[config.mk]
export PLATFORM = asap7
export DESIGN_NAME = sevenseg_arbiter
export DESIGN_NICKNAME = d
export VERILOG_FILES = /design/src/rtl/sevenseg_pkg.sv /design/src/rtl/sevenseg_arbiter_rr_pick.sv /design/src/rtl/sevenseg_arbiter.sv
export SDC_FILE = /design/constraint.sdc
export NUM_CORES = 1
export LEC_CHECK = 0
export ABC_AREA = 1
export ABC_CLOCK_PERIOD_IN_PS = 805
export BUFFER_PORTS_ARGS = -buffer_cell BUFx2_ASAP7_75t_R
export CORE_ASPECT_RATIO = 1.1
export CORE_MARGIN = 1
export CORE_UTILIZATION = 55
export CORNER = WC
export DETAILED_ROUTE_END_ITERATION = 12
export GPL_ROUTABILITY_DRIVEN = 0
export PLACE_DENSITY = 0.83
export SLEW_MARGIN = 20
export SYNTH_ARGS = -nofsm -noshare
export SYNTH_HDL_FRONTEND = slang
export SYNTH_SLANG_ARGS = --single-unit
export TNS_END_PERCENT = 100
[constraint.sdc]
# times in ps, capacitances in fF
create_clock -name clk -period 805 [get_ports clk]
set_input_delay 0 -clock clk [delete_from_list [all_inputs] [get_ports clk]]
set_output_delay 0 -clock clk [all_outputs]
set_load 10 [all_outputs]
[src/rtl/sevenseg_pkg.sv]
`default_nettype none
// +----------------------------------------------------------------------+
// | sevenseg_pkg                                                         |
// | Shared constants and types for the seven-segment display arbiter.    |
// | Revision: 1.0                                                        |
// +----------------------------------------------------------------------+
package sevenseg_pkg;

  localparam int NREQ          = 4;
  localparam int OWNER_W       = 2;
  localparam int DWELL_DEFAULT = 50000000;

  typedef enum logic [0:0] {
    IDLE = 1'b0,
    HOLD = 1'b1
  } state_t;

  function automatic logic [NREQ-1:0] onehot(input logic [OWNER_W-1:0] idx);
    return NREQ'(1) << idx;
  endfunction

endpackage
`default_nettype wire

[src/rtl/sevenseg_arbiter_rr_pick.sv]
`default_nettype none
// +----------------------------------------------------------------------+
// | rr_pick                                                              |
// | Combinational 4-way round-robin picker; masked requesters are skipped|
// | Revision: 1.0                                                        |
// +----------------------------------------------------------------------+
module rr_pick
  import sevenseg_pkg::*;
(
  input  logic [NREQ-1:0]    req,
  input  logic [OWNER_W-1:0] ptr,
  input  logic [NREQ-1:0]    mask,
  output logic               found,
  output logic [OWNER_W-1:0] idx
);

  logic [NREQ-1:0]    w_elig;
  logic [OWNER_W-1:0] w_cand;

  assign w_elig = req & ~mask;

  // Walk from ptr upward with wrap; the first eligible bit wins.
  always_comb begin
    found  = 1'b0;
    idx    = ptr;
    w_cand = ptr;
    for (int i = 0; i < NREQ; i++) begin
      w_cand = ptr + OWNER_W'(i);
      if (!found && w_elig[w_cand]) begin
        found = 1'b1;
        idx   = w_cand;
      end
    end
  end

endmodule
`default_nettype wire

[src/rtl/sevenseg_arbiter.sv]
`default_nettype none
// +----------------------------------------------------------------------+
// | sevenseg_arbiter                                                     |
// | Round-robin display sharing with a minimum dwell time per owner.     |
// | Revision: 1.0                                                        |
// +----------------------------------------------------------------------+
module sevenseg_arbiter
  import sevenseg_pkg::*;
#(
  parameter int DWELL = DWELL_DEFAULT,
  parameter int CNT_W = 26
) (
  input  logic                 clk,
  input  logic                 rst,
  input  logic [NREQ-1:0]      req,
  input  logic [16*NREQ-1:0]   req_data,
  output logic [NREQ-1:0]      ack,
  output logic [15:0]          disp_data,
  output logic [OWNER_W-1:0]   owner,
  output logic                 owner_valid,
  output logic                 busy
);

  localparam int               c_DWELL_EFF = (DWELL < 1) ? 1 : DWELL;
  localparam logic [CNT_W-1:0] c_LOAD      = CNT_W'(c_DWELL_EFF - 1);
  localparam logic [CNT_W-1:0] c_ONE       = {{(CNT_W-1){1'b0}}, 1'b1};

  state_t               r_state,  w_state_nxt;
  logic [CNT_W-1:0]     r_cnt,    w_cnt_nxt;
  logic [15:0]          r_disp,   w_disp_nxt;
  logic [OWNER_W-1:0]   r_owner,  w_owner_nxt;
  logic [OWNER_W-1:0]   r_ptr,    w_ptr_nxt;
  logic [NREQ-1:0]      r_ack,    w_ack_nxt;

  logic [NREQ-1:0]      w_mask;
  logic                 w_found;
  logic [OWNER_W-1:0]   w_idx;
  logic [15:0]          w_pick_word;
  logic [15:0]          w_owner_word;

  // Owner is only excluded at dwell expiry; in IDLE every requester competes.
  assign w_mask       = (r_state == HOLD) ? onehot(r_owner) : '0;
  assign w_pick_word  = req_data[{w_idx, 4'b0000} +: 16];
  assign w_owner_word = req_data[{r_owner, 4'b0000} +: 16];

  rr_pick u_pick (
    .req   (req),
    .ptr   (r_ptr),
    .mask  (w_mask),
    .found (w_found),
    .idx   (w_idx)
  );

  always_ff @(posedge clk) begin
    if (rst) begin
      r_state <= IDLE;
      r_cnt   <= '0;
      r_disp  <= '0;
      r_owner <= '0;
      r_ptr   <= '0;
      r_ack   <= '0;
    end else begin
      r_state <= w_state_nxt;
      r_cnt   <= w_cnt_nxt;
      r_disp  <= w_disp_nxt;
      r_owner <= w_owner_nxt;
      r_ptr   <= w_ptr_nxt;
      r_ack   <= w_ack_nxt;
    end
  end

  always_comb begin
    w_state_nxt = r_state;
    w_cnt_nxt   = r_cnt;
    w_disp_nxt  = r_disp;
    w_owner_nxt = r_owner;
    w_ptr_nxt   = r_ptr;
    w_ack_nxt   = '0;
    if ((r_state == HOLD) && (r_cnt != '0)) begin
      w_cnt_nxt = r_cnt - c_ONE;
      if (req[r_owner]) begin
        w_disp_nxt = w_owner_word;
        w_ack_nxt  = onehot(r_owner);
      end
    end else if (w_found) begin
      w_state_nxt = HOLD;
      w_cnt_nxt   = c_LOAD;
      w_disp_nxt  = w_pick_word;
      w_owner_nxt = w_idx;
      w_ptr_nxt   = w_idx + OWNER_W'(1);
      w_ack_nxt   = onehot(w_idx);
    end else if ((r_state == HOLD) && req[r_owner]) begin
      w_cnt_nxt  = c_LOAD;
      w_disp_nxt = w_owner_word;
      w_ack_nxt  = onehot(r_owner);
    end else begin
      w_state_nxt = IDLE;
    end
  end

  always_comb begin
    ack         = r_ack;
    disp_data   = r_disp;
    owner       = r_owner;
    owner_valid = (r_state == HOLD);
    busy        = (r_state == HOLD);
  end

endmodule
`default_nettype wire
==> results of run 1 <==
-- worst register-to-register path: stages, from the launching register on --
cell and delay, ps:
DFFHQNx1 153, NAND2x1 69, OAI21x1 32, NAND2x1 38, AOI21x1 33, NOR2x2 35
NOR2x2 35, AND2x2 49, INVx2 20, OAI21x1 75, INVx3 99, OAI21x1 44
AOI21x1 28, BUFx2 31
-- through the flow --
stage               cell area (µm²)  worst slack [ps]  hold WS [ps]  power [mW]  utilization (%)
global route                   88.6              23.1          3.61       0.655             67.7
CTS                            88.5              58.8          1.39       0.628             67.6
floorplan                      74.0               215          28.8       0.523                -
detailed placement             81.4              88.1          44.1       0.567             62.2
global placement               81.0               103          66.8       0.561             61.9
finish                         88.6              48.2          2.46       0.633             67.7
-- routing by layer --
layer | track usage [%] | share of wire (%) | vias up
M5 | 2.34 | 3.6 | 0
M7 | 0 | 0 | -
M2 | 23.0 | 31 | 3276
M1 | - | - | 2468
M6 | 0 | 0 | 0
M3 | 26.4 | 55 | 436
M4 | 2.79 | 11 | 69
-- path summary, 6_finish.rpt --
check	from	endpoint	slack [ps]	cells past startpoint
min	req_data[35]	disp_data[3]	2	5
min reg2reg	r_cnt[4]	r_cnt[4]	96	3
max reg2reg	owner[0]	disp_data[14]	48	13
max	owner[0]	disp_data[14]	48	13
-- synthesized netlist by cell type (all sizes together) --
cell,n,area (µm²)
NAND3,22,3.53
OR2,6,0.525
OR4,1,0.102
AND2,28,2.51
INV,62,2.97
BUF,40,3.82
OAI21,84,9.80
XOR2,12,1.92
NOR2,37,3.70
AND3,22,1.92
AND4,7,0.714
AOI21,87,10.1
NOR3,4,0.642
OAI22,1,0.146
XNOR2,2,0.321
DFFHQN,51,14.9
NAND2,69,6.56
AOI211,1,0.175
AO22,32,4.20
OA21,32,3.27
AO21,25,2.19
-- registers in the layout, indices dropped and copies added, names as in the netlist --
| signal | flops |
|---|---|
| owner | 2 |
| busy | 1 |
| ack | 4 |
| disp_data | 16 |
| r_ptr | 2 |
| r_cnt | 26 |
-- layout make-up --
class,count,area [µm²],area share [%]
repair buffers,201,15.0,16.9
clock buffers,6,0.627,0.708
multi-input cells,472,52.4,59.1
flip-flops and latches,51,14.9,16.8
clock inverters,2,0.190,0.214
well taps,88,2.57,2.90
inverters,62,2.99,3.37
-- power breakdown --
part	internal, mW	total [mW]	switching, mW
Combinational	0.180	0.498	0.317
Clock	0.0118	0.0321	0.0203
Sequential	0.0888	0.103	0.0142
-- logic make-up (layout without fill, tap and decap cells) --
| group | after synthesis | count (layout) | synth area share [%] |
|---|---|---|---|
| and+or+nand+nor | 196 | 196 | 27.3 |
| AOI/OAI and AO/OA | 262 | 262 | 40.4 |
| buffers and inverters | 102 | 271 | 9.18 |
| DFF | 51 | 51 | 20.1 |
| xor gates and xnor gates | 14 | 14 | 3.03 |
==> results.cfg, run 1 <==
[run_status]
outcome = completed

[sta]
setup_viol = 0
drv_slew = 0
slew_headroom_pct = 29.2
worstMarginPinSlew_ps = 227
timing.fmax_mhz = 1320
rsz0062_at_grt = no
fin_setup_tns_ps = 0
min_period_ps = 757
fin_crit_sh_pct = 94.0
fin_skew_ps = 6.79
hold_viol = 0

[worst_setup_path]
max_stage_delay_ps = 153
cpLargestDelayFamily = simple AND/OR/NAND/NOR gates
startpoint_type = flip-flop
path_class = reg2reg
critPathRequiredTime_ps = 874
path_cells = NAND2x1, OAI21x1, NAND2x1, AOI21x1, NOR2x2, NOR2x2, AND2x2, INVx2, OAI21x1, INVx3, OAI21x1, AOI21x1, BUFx2
cp.buffers_inverters = 3
worst-path-max-fanout = 18
cp_slowest_cell = DFFHQNx1
end_kind = flip-flop
cpMostUsedCell = OAI21x1
worstPathArrival_ps = 826

[layout]
drive_gt1_share_pct = 40.1
area.growth.synth_to_final_pct = 19.7
nets = 863
nFillCells = 594
stdcell_count = 882
antenna_cells = 0
final_cell_mix = BUFx2 (198), AOI21x1 (87), OAI21x1 (84)
final_common_cell = BUFx2

[grt]
grt_overflow = 0
grt_start_max_net_pins = 24
grt_pass1_wl_mm = 2.77
grtUsageTotal_pct = 11.4
grt_pass1_vias = 6165

[clock_tree]
path_clk_slew_ps = 43
cts_tree = built
root_buffer = BUFx4
insertion_delay_ps = 86
cts.sinks = 51
htree_levels = 2
cts-hold-fix-buffers = 86
clock_path_buffers = 2
cts_resized = 0
post-cts-setup-buffer-count = 0
numCtsBuffers = 5

[place]
port_buffers = 93
dpl.cell_count = 787
dpl.hpwl_mm = 1.24

[drt]
avgRoutedWirePerCell_um = 1.94
routedLengthm2_um = 524
vias_per_cell = 7.09
m4WireLength_um = 189
totalWireLength_mm = 1.71
vias = 6249
first_pass_iters = 3
drc = 0
drt_iter0_drc = 57
drtAntennaViolNets = 0
wl_m3_um = 936

[worst_hold_path]
hp-class = in2reg

[synth]
synth_seq_cells = 51
syn_area_um2 = 74.0
yosysSeqAreaShare_pct = 20.1
synth.distinct_cells = 32
synthCells = 625
yosys_warnings = 1
synth.avg_cell_area_um2 = 0.118
syn_nets = 695

[power_and_ir_drop]
peakVddDrop_mv = 3.71
pwr_density_cell_nw_per_um2 = 7150
leakage_nw = 978

[floorplanning]
die_w_um = 13.1
core_area_um2 = 131
die_h_um = 14.2
rows = 44
fp.dieArea_um2 = 185
io-pin-count = 94
initial_core_util_pct = 56.6

[flow_run]
cap_violations = 0
Note: power is estimated with default switching activity, not from simulation.
==> run 2: changes to the inputs <==
--- a/config.mk
+++ b/config.mk
@@ -7,14 +7,14 @@
 export LEC_CHECK = 0
 export ABC_AREA = 1
 export ABC_CLOCK_PERIOD_IN_PS = 805
-export BUFFER_PORTS_ARGS = -buffer_cell BUFx2_ASAP7_75t_R
 export CORE_ASPECT_RATIO = 1.1
 export CORE_MARGIN = 1
 export CORE_UTILIZATION = 55
 export CORNER = WC
 export DETAILED_ROUTE_END_ITERATION = 12
+export DONT_BUFFER_PORTS = 1
 export GPL_ROUTABILITY_DRIVEN = 0
-export PLACE_DENSITY = 0.83
+export PLACE_DENSITY = 0.77
 export SLEW_MARGIN = 20
 export SYNTH_ARGS = -nofsm -noshare
 export SYNTH_HDL_FRONTEND = slang
==> constraint.sdc (replaced) <==
# times in ps, capacitances in fF
create_clock -name clk -period 805 [get_ports clk]
set_input_delay 40.25 -clock clk [delete_from_list [all_inputs] [get_ports clk]]
set_output_delay 40.25 -clock clk [all_outputs]
set_load 10 [all_outputs]
==> run 2 against run 1 <==
Critical path depth rose by 2. Final cell count fell by 14%. Combinational power fell by 4%. Global-route usage fell by 0.15 points. Maximum frequency fell by 2.0%. Worst hold slack improved by 1.7 ps. Design area fell by 10%. First-iteration DRC count rose by 21%. Register-to-register slack got worse by 15 ps. Routed wire length fell by 1.3%. Sequential share of layout area rose by 1.9 points. Critical endpoint is now disp_data[0].
==> results.cfg, run 2 (synthesis results as in run 1) <==
[clock_tree]
clock_path_buffers = 2
cts.sinks = 51
numCtsBuffers = 5
htree_levels = 2
post-cts-setup-buffer-count = 0
path_clk_slew_ps = 48
root_buffer = BUFx4
cts_tree = built
insertion_delay_ps = 87
cts-hold-fix-buffers = 55

[worst_setup_path]
end_kind = flip-flop
max_stage_delay_ps = 162
path_cells = INVx3, NAND3x1, AOI21x1, OAI21x1, NAND2x1, NAND2x2, NOR2x2, NAND2x2, BUFx3, NAND3x1, NAND2x1, BUFx2, AOI21x1, AOI21x1, BUFx2
worst-path-max-fanout = 20
critPathRequiredTime_ps = 873
cpMostUsedCell = AOI21x1
cp_slowest_cell = DFFHQNx1
path_class = reg2reg
startpoint_type = flip-flop
ff2ff_path_depth = 15
worstPathArrival_ps = 840

[layout]
antenna_cells = 0
final-seq-area_um2 = 14.9
nets = 739
final_common_cell = AOI21x1
largest_reg_flops = 26
final_cell_mix = AOI21x1 (87), OAI21x1 (84), BUFx2 (70)
nFillCells = 659
regMostFlops = r_cnt
drive_gt1_share_pct = 29.0
area.growth.synth_to_final_pct = 7.35
multi_input_area_um2 = 52.4

[drt]
vias_per_cell = 7.70
drt_iter0_drc = 69
vias = 5837
drtAntennaViolNets = 0
drc = 0
first_pass_iters = 4
avgRoutedWirePerCell_um = 2.23
totalWireLength_mm = 1.69

[sta]
slew_headroom_pct = 28.7
rsz0062_at_grt = no
fin_setup_tns_ps = 0
fin_skew_ps = 6.90
hold_ws_ps = 4.18
hold_viol = 0
fin_crit_sh_pct = 95.9
setup_viol = 0
min_period_ps = 772
worstMarginPinSlew_ps = 228
timing.fmax_mhz = 1300
setup_ws_ps = 33.1
drv_slew = 0

[run_status]
outcome = completed

[power_and_ir_drop]
pwr_density_cell_nw_per_um2 = 7770
p_seq_share_pct = 16.7
switching_share_pct = 55.9
peakVddDrop_mv = 3.79
clkPwrFrac_pct = 5.7
p_int_mw = 0.272
switchingPower_mw = 0.345
p_total_mw = 0.617
power_frac_comb_pct = 77.7
leakage_nw = 847

[floorplanning]
fp.dieArea_um2 = 185
die_h_um = 14.2
die_w_um = 13.1
io-pin-count = 94
core_area_um2 = 131
rows = 44
initial_core_util_pct = 56.6

[place]
dpl.hpwl_mm = 1.20
port_buffers = 0
pre_cts_slack_ps = 96.4

[grt]
grt_pass1_vias = 5743
grt_start_max_net_pins = 33
grt_overflow = 0
grt_pass1_wl_mm = 2.68
grtUsageTotal_pct = 11.3

[worst_hold_path]
hold_depth = 4
hp-class = in2reg

[flow_run]
cap_violations = 0
-- run 2: changes by cell type in the layout (fill, tap and decap cells not counted) --
cell / delta
BUFx10: -1
BUFx3: +6
INVx6: -1
BUFx2: -128
-- run 2: power by group through the flow --
stage	Clock (mW)	Combinational, mW	Sequential [mW]
after global routing	0.0369	0.498	0.104
after detailed placement	0	0.442	0.106
final	0.0351	0.479	0.103
after global placement	0	0.436	0.105
after floorplan	0	0.424	0.0989
after CTS	0.0352	0.474	0.103
-- run 2: cell type report --
class,count,area share [%]
Inverter,62,3.76
Clock buffer,7,1.05
Tap cell,88,3.23
Clock inverter,1,0.0917
Multi-Input combinational cell,472,65.9
Timing Repair Buffer,77,7.26
Sequential cell,51,18.7
-- run 2: through the flow --
| step | util (%) | cells | instance area [µm²] |
|---|---|---|---|
| floorplan | - | 625 | 74.0 |
| global placement | 56.9 | 695 | 74.5 |
| detailed placement | 56.9 | 695 | 74.5 |
| CTS | 60.7 | 758 | 79.5 |
| global route | 60.7 | 758 | 79.5 |
| finish | 60.7 | 758 | 79.5 |
-- run 2: final timing paths --
| check | from | endpoint | slack, ps |
|---|---|---|---|
| worst max register to register | owner[0] | disp_data[0] | 33 |
| worst min-delay path | req_data[53] | disp_data[5] | 4 |
| worst max-delay path | owner[0] | disp_data[0] | 33 |
| worst min register to register | r_cnt[6] | r_cnt[6] | 98 |
-- run 2: routing by layer --
| metal | vias to the layer above | part of all wire, % | wire length (µm) | global-route usage, % |
|---|---|---|---|---|
| M1 | 2220 | - | - | - |
| M2 | 3086 | 32 | 538 | 22.8 |
| M3 | 429 | 50 | 851 | 24.2 |
| M4 | 102 | 11 | 178 | 3.25 |
| M5 | 0 | 7.2 | 121 | 4.24 |
| M6 | 0 | 0 | 0 | 0 |
| M7 | - | 0 | 0 | 0 |
-- run 2: critical path: cells and delay by family, from the launching register on --
family          cells  cell delay (ps)
flops               1              162
simple gates        7              280
buf+inv             4              202
compound gates      4               96
==> run 3: changes to the inputs <==
--- a/config.mk
+++ b/config.mk
@@ -5,7 +5,6 @@
 export SDC_FILE = /design/constraint.sdc
 export NUM_CORES = 1
 export LEC_CHECK = 0
-export ABC_AREA = 1
 export ABC_CLOCK_PERIOD_IN_PS = 805
 export CORE_ASPECT_RATIO = 1.1
 export CORE_MARGIN = 1
==> run 3 against run 2 <==
Power is 66% lower. Routed wire length fell by 16%. Sequential cell count stayed put. Maximum frequency up 22%. Worst hold slack improved by 6.1 ps. Register-to-register slack better by 140 ps. Utilization is 5.6 points lower. Design area is 21% lower. Synthesized area decreased by 12%. Clock skew grew 1.2 ps.
==> results.cfg, run 3 <==
[run_status]
outcome = completed

[sta]
setup_viol = 0
min_period_ps = 633
fin_skew_ps = 8.10
hold_viol = 0
rsz0062_at_grt = no
fin_crit_sh_pct = 78.6
timing.fmax_mhz = 1580
worstMarginPinSlew_ps = 194
drv_slew = 0
slew_headroom_pct = 39.4
fin_setup_tns_ps = 0

[synth]
synth.avg_cell_area_um2 = 0.117
async_flop_share_pct = 0
synth_top_area_share_pct = 22.8
synth_commonest_cells = INVx1 (72), OA211x2 (58), DFFHQNx1 (51)
synthCells = 557
synth_top_flop_cell = DFFHQNx1
synth.distinct_cells = 36
syn_nets = 627
syn_area_um2 = 65.2
yosysSeqAreaShare_pct = 22.8
yosys.area.top_type = DFFHQNx1
synth_seq_cells = 51
synth_area_leaders = DFFHQNx1 (23%), OA211x2 (10%), AO221x1 (8.1%)
yosys_warnings = 1
synth_most_common_cell = INVx1

[grt]
grtUsagem3_pct = 19.6
grtUsageTotal_pct = 10.2
grt_start_max_net_pins = 67
grt.busiest_layer = M2
use_m4_pct = 4.50
grt_pass1_wl_mm = 2.23
grt_overflow = 0
grt_use_m2_pct = 22.4
grt_pass1_vias = 4532

[drt]
wl_m3_um = 647
first_pass_iters = 5
vias = 4948
drtAntennaViolNets = 0
m4WireLength_um = 231
totalWireLength_mm = 1.41
avgRoutedWirePerCell_um = 2.40
vias_per_cell = 8.39
routedLengthm2_um = 448
drt_iter0_drc = 175
drc = 0

[worst_setup_path]
cp_slowest_cell = DFFHQNx3
max_stage_delay_ps = 141
crit_start = owner[1]
cp.buffers_inverters = 1
critPathRequiredTime_ps = 869
end_kind = flip-flop
path_cells = BUFx5, OA31x2, OA21x2, AO221x1, AO221x1, AO21x1, OA211x2
worstPathArrival_ps = 697
cpLargestDelayFamily = compound AO/OA/AOI/OAI gates
timing.rr.start = owner[1]
path_class = reg2reg
startpoint_type = flip-flop
cpMostUsedCell = AO221x1
worst-path-max-fanout = 66

[floorplanning]
initial_core_util_pct = 57.1
rows = 41
die_h_um = 13.4
die_w_um = 12.4
core_area_um2 = 114
fp.dieArea_um2 = 166
io-pin-count = 94

[place]
port_buffers = 0
dpl.hpwl_mm = 1.06
dpl.cell_count = 580

[worst_hold_path]
hold_start = req[1]
hp-class = in2reg

[flow_run]
cap_violations = 0

[layout]
regMostFlops = r_cnt
drive_gt1_share_pct = 32.3
stdcell_count = 590
area.growth.synth_to_final_pct = -3.42
largest_reg_flops = 26
final_cell_mix = INVx1 (72), OA211x2 (58), DFFHQNx1 (50)
final_common_cell = INVx1
multi_input_area_um2 = 40.4
antenna_cells = 0
nFillCells = 617
nets = 577
final_core_util_pct = 55.1
final-seq-area_um2 = 14.9

[clock_tree]
post-cts-setup-buffer-count = 0
cts.sinks = 51
clock_path_buffers = 2
cts_tree = built
numCtsBuffers = 5
cts_resized = 0
path_clk_slew_ps = 44
cts-hold-fix-buffers = 2
root_buffer = BUFx4
insertion_delay_ps = 87
htree_levels = 2

[power_and_ir_drop]
power_frac_comb_pct = 47.7
clkPwrFrac_pct = 16.1
switching_share_pct = 40.0
p_seq_share_pct = 36.2
peakVddDrop_mv = 1.31
p_int_mw = 0.126
pwr_density_cell_nw_per_um2 = 3350
leakage_nw = 656
switchingPower_mw = 0.0844
run 3: changes by cell type after synthesis, sizes merged, moves of 17 or more:
cell,before,now
NAND2,69,46
OA211,0,58
AOI21,87,11
NAND3,22,2
AO221,0,36
OR3,0,37
OAI21,84,17
AO22,32,0
BUF,40,70
NOR2,37,8
AND2,28,11
OA21,32,49
run 3: worst paths after layout:
kind,endpoint,slack [ps],cells after the start
worst min-delay path,ack[1],10,4
worst min register to register,r_cnt[25],99,2
worst max register to register,disp_data[9],172,7
worst max-delay path,disp_data[9],172,7
run 3: per-layer routing:
layer  vias to the layer above  part of all wire, %
M3                         495                   46
M2                        2499                   32
M7                           -                    0
M6                           0                    0
M4                          64                   16
M5                           0                  6.1
M1                        1890                    -
run 3: power by group through the flow:
stage | Sequential, mW | Clock (mW) | Combinational, mW
2_1_floorplan | 0.0760 | 0 | 0.107
3_3_place_gp | 0.0787 | 0 | 0.0984
3_5_place_dp | 0.0789 | 0 | 0.0994
4_1_cts | 0.0765 | 0.0343 | 0.100
5_1_grt | 0.0771 | 0.0362 | 0.105
6_report | 0.0765 | 0.0339 | 0.101
run 3: final cells by class:
class / instances / area share (%)
multi-input cells: 361 / 64.2
inverters: 75 / 5.37
flip-flops and latches: 51 / 23.7
repair buffers: 13 / 1.60
clock inverters: 1 / 0.162
well taps: 82 / 3.80
clock buffers: 7 / 1.25
run 3: kinds of logic after synthesis:
kind of cell    count (synthesis)  synth area share, %
compound gates                220                 40.9
buf+inv                       145                 15.2
simple gates                  132                 18.8
flops                          51                 22.8
xor+xnor                        9                 2.21
run 3: per-stage QoR:
stage | area [µm²] | worst slack [ps] | hold slack (ps) | total power [mW]
floorplan | 65.2 | 263 | 71.7 | 0.183
global placement | 61.9 | 183 | 33.4 | 0.177
detailed placement | 61.9 | 177 | 33.8 | 0.178
CTS | 63.0 | 173 | 7.11 | 0.211
global route | 63.0 | 145 | 7.11 | 0.218
finish | 63.0 | 172 | 10.3 | 0.211
run 3: worst min-delay path: stages:
cell,delay [ps]
INVx1,10
OR3x1,21
AO21x1,31
AOI21x1,18
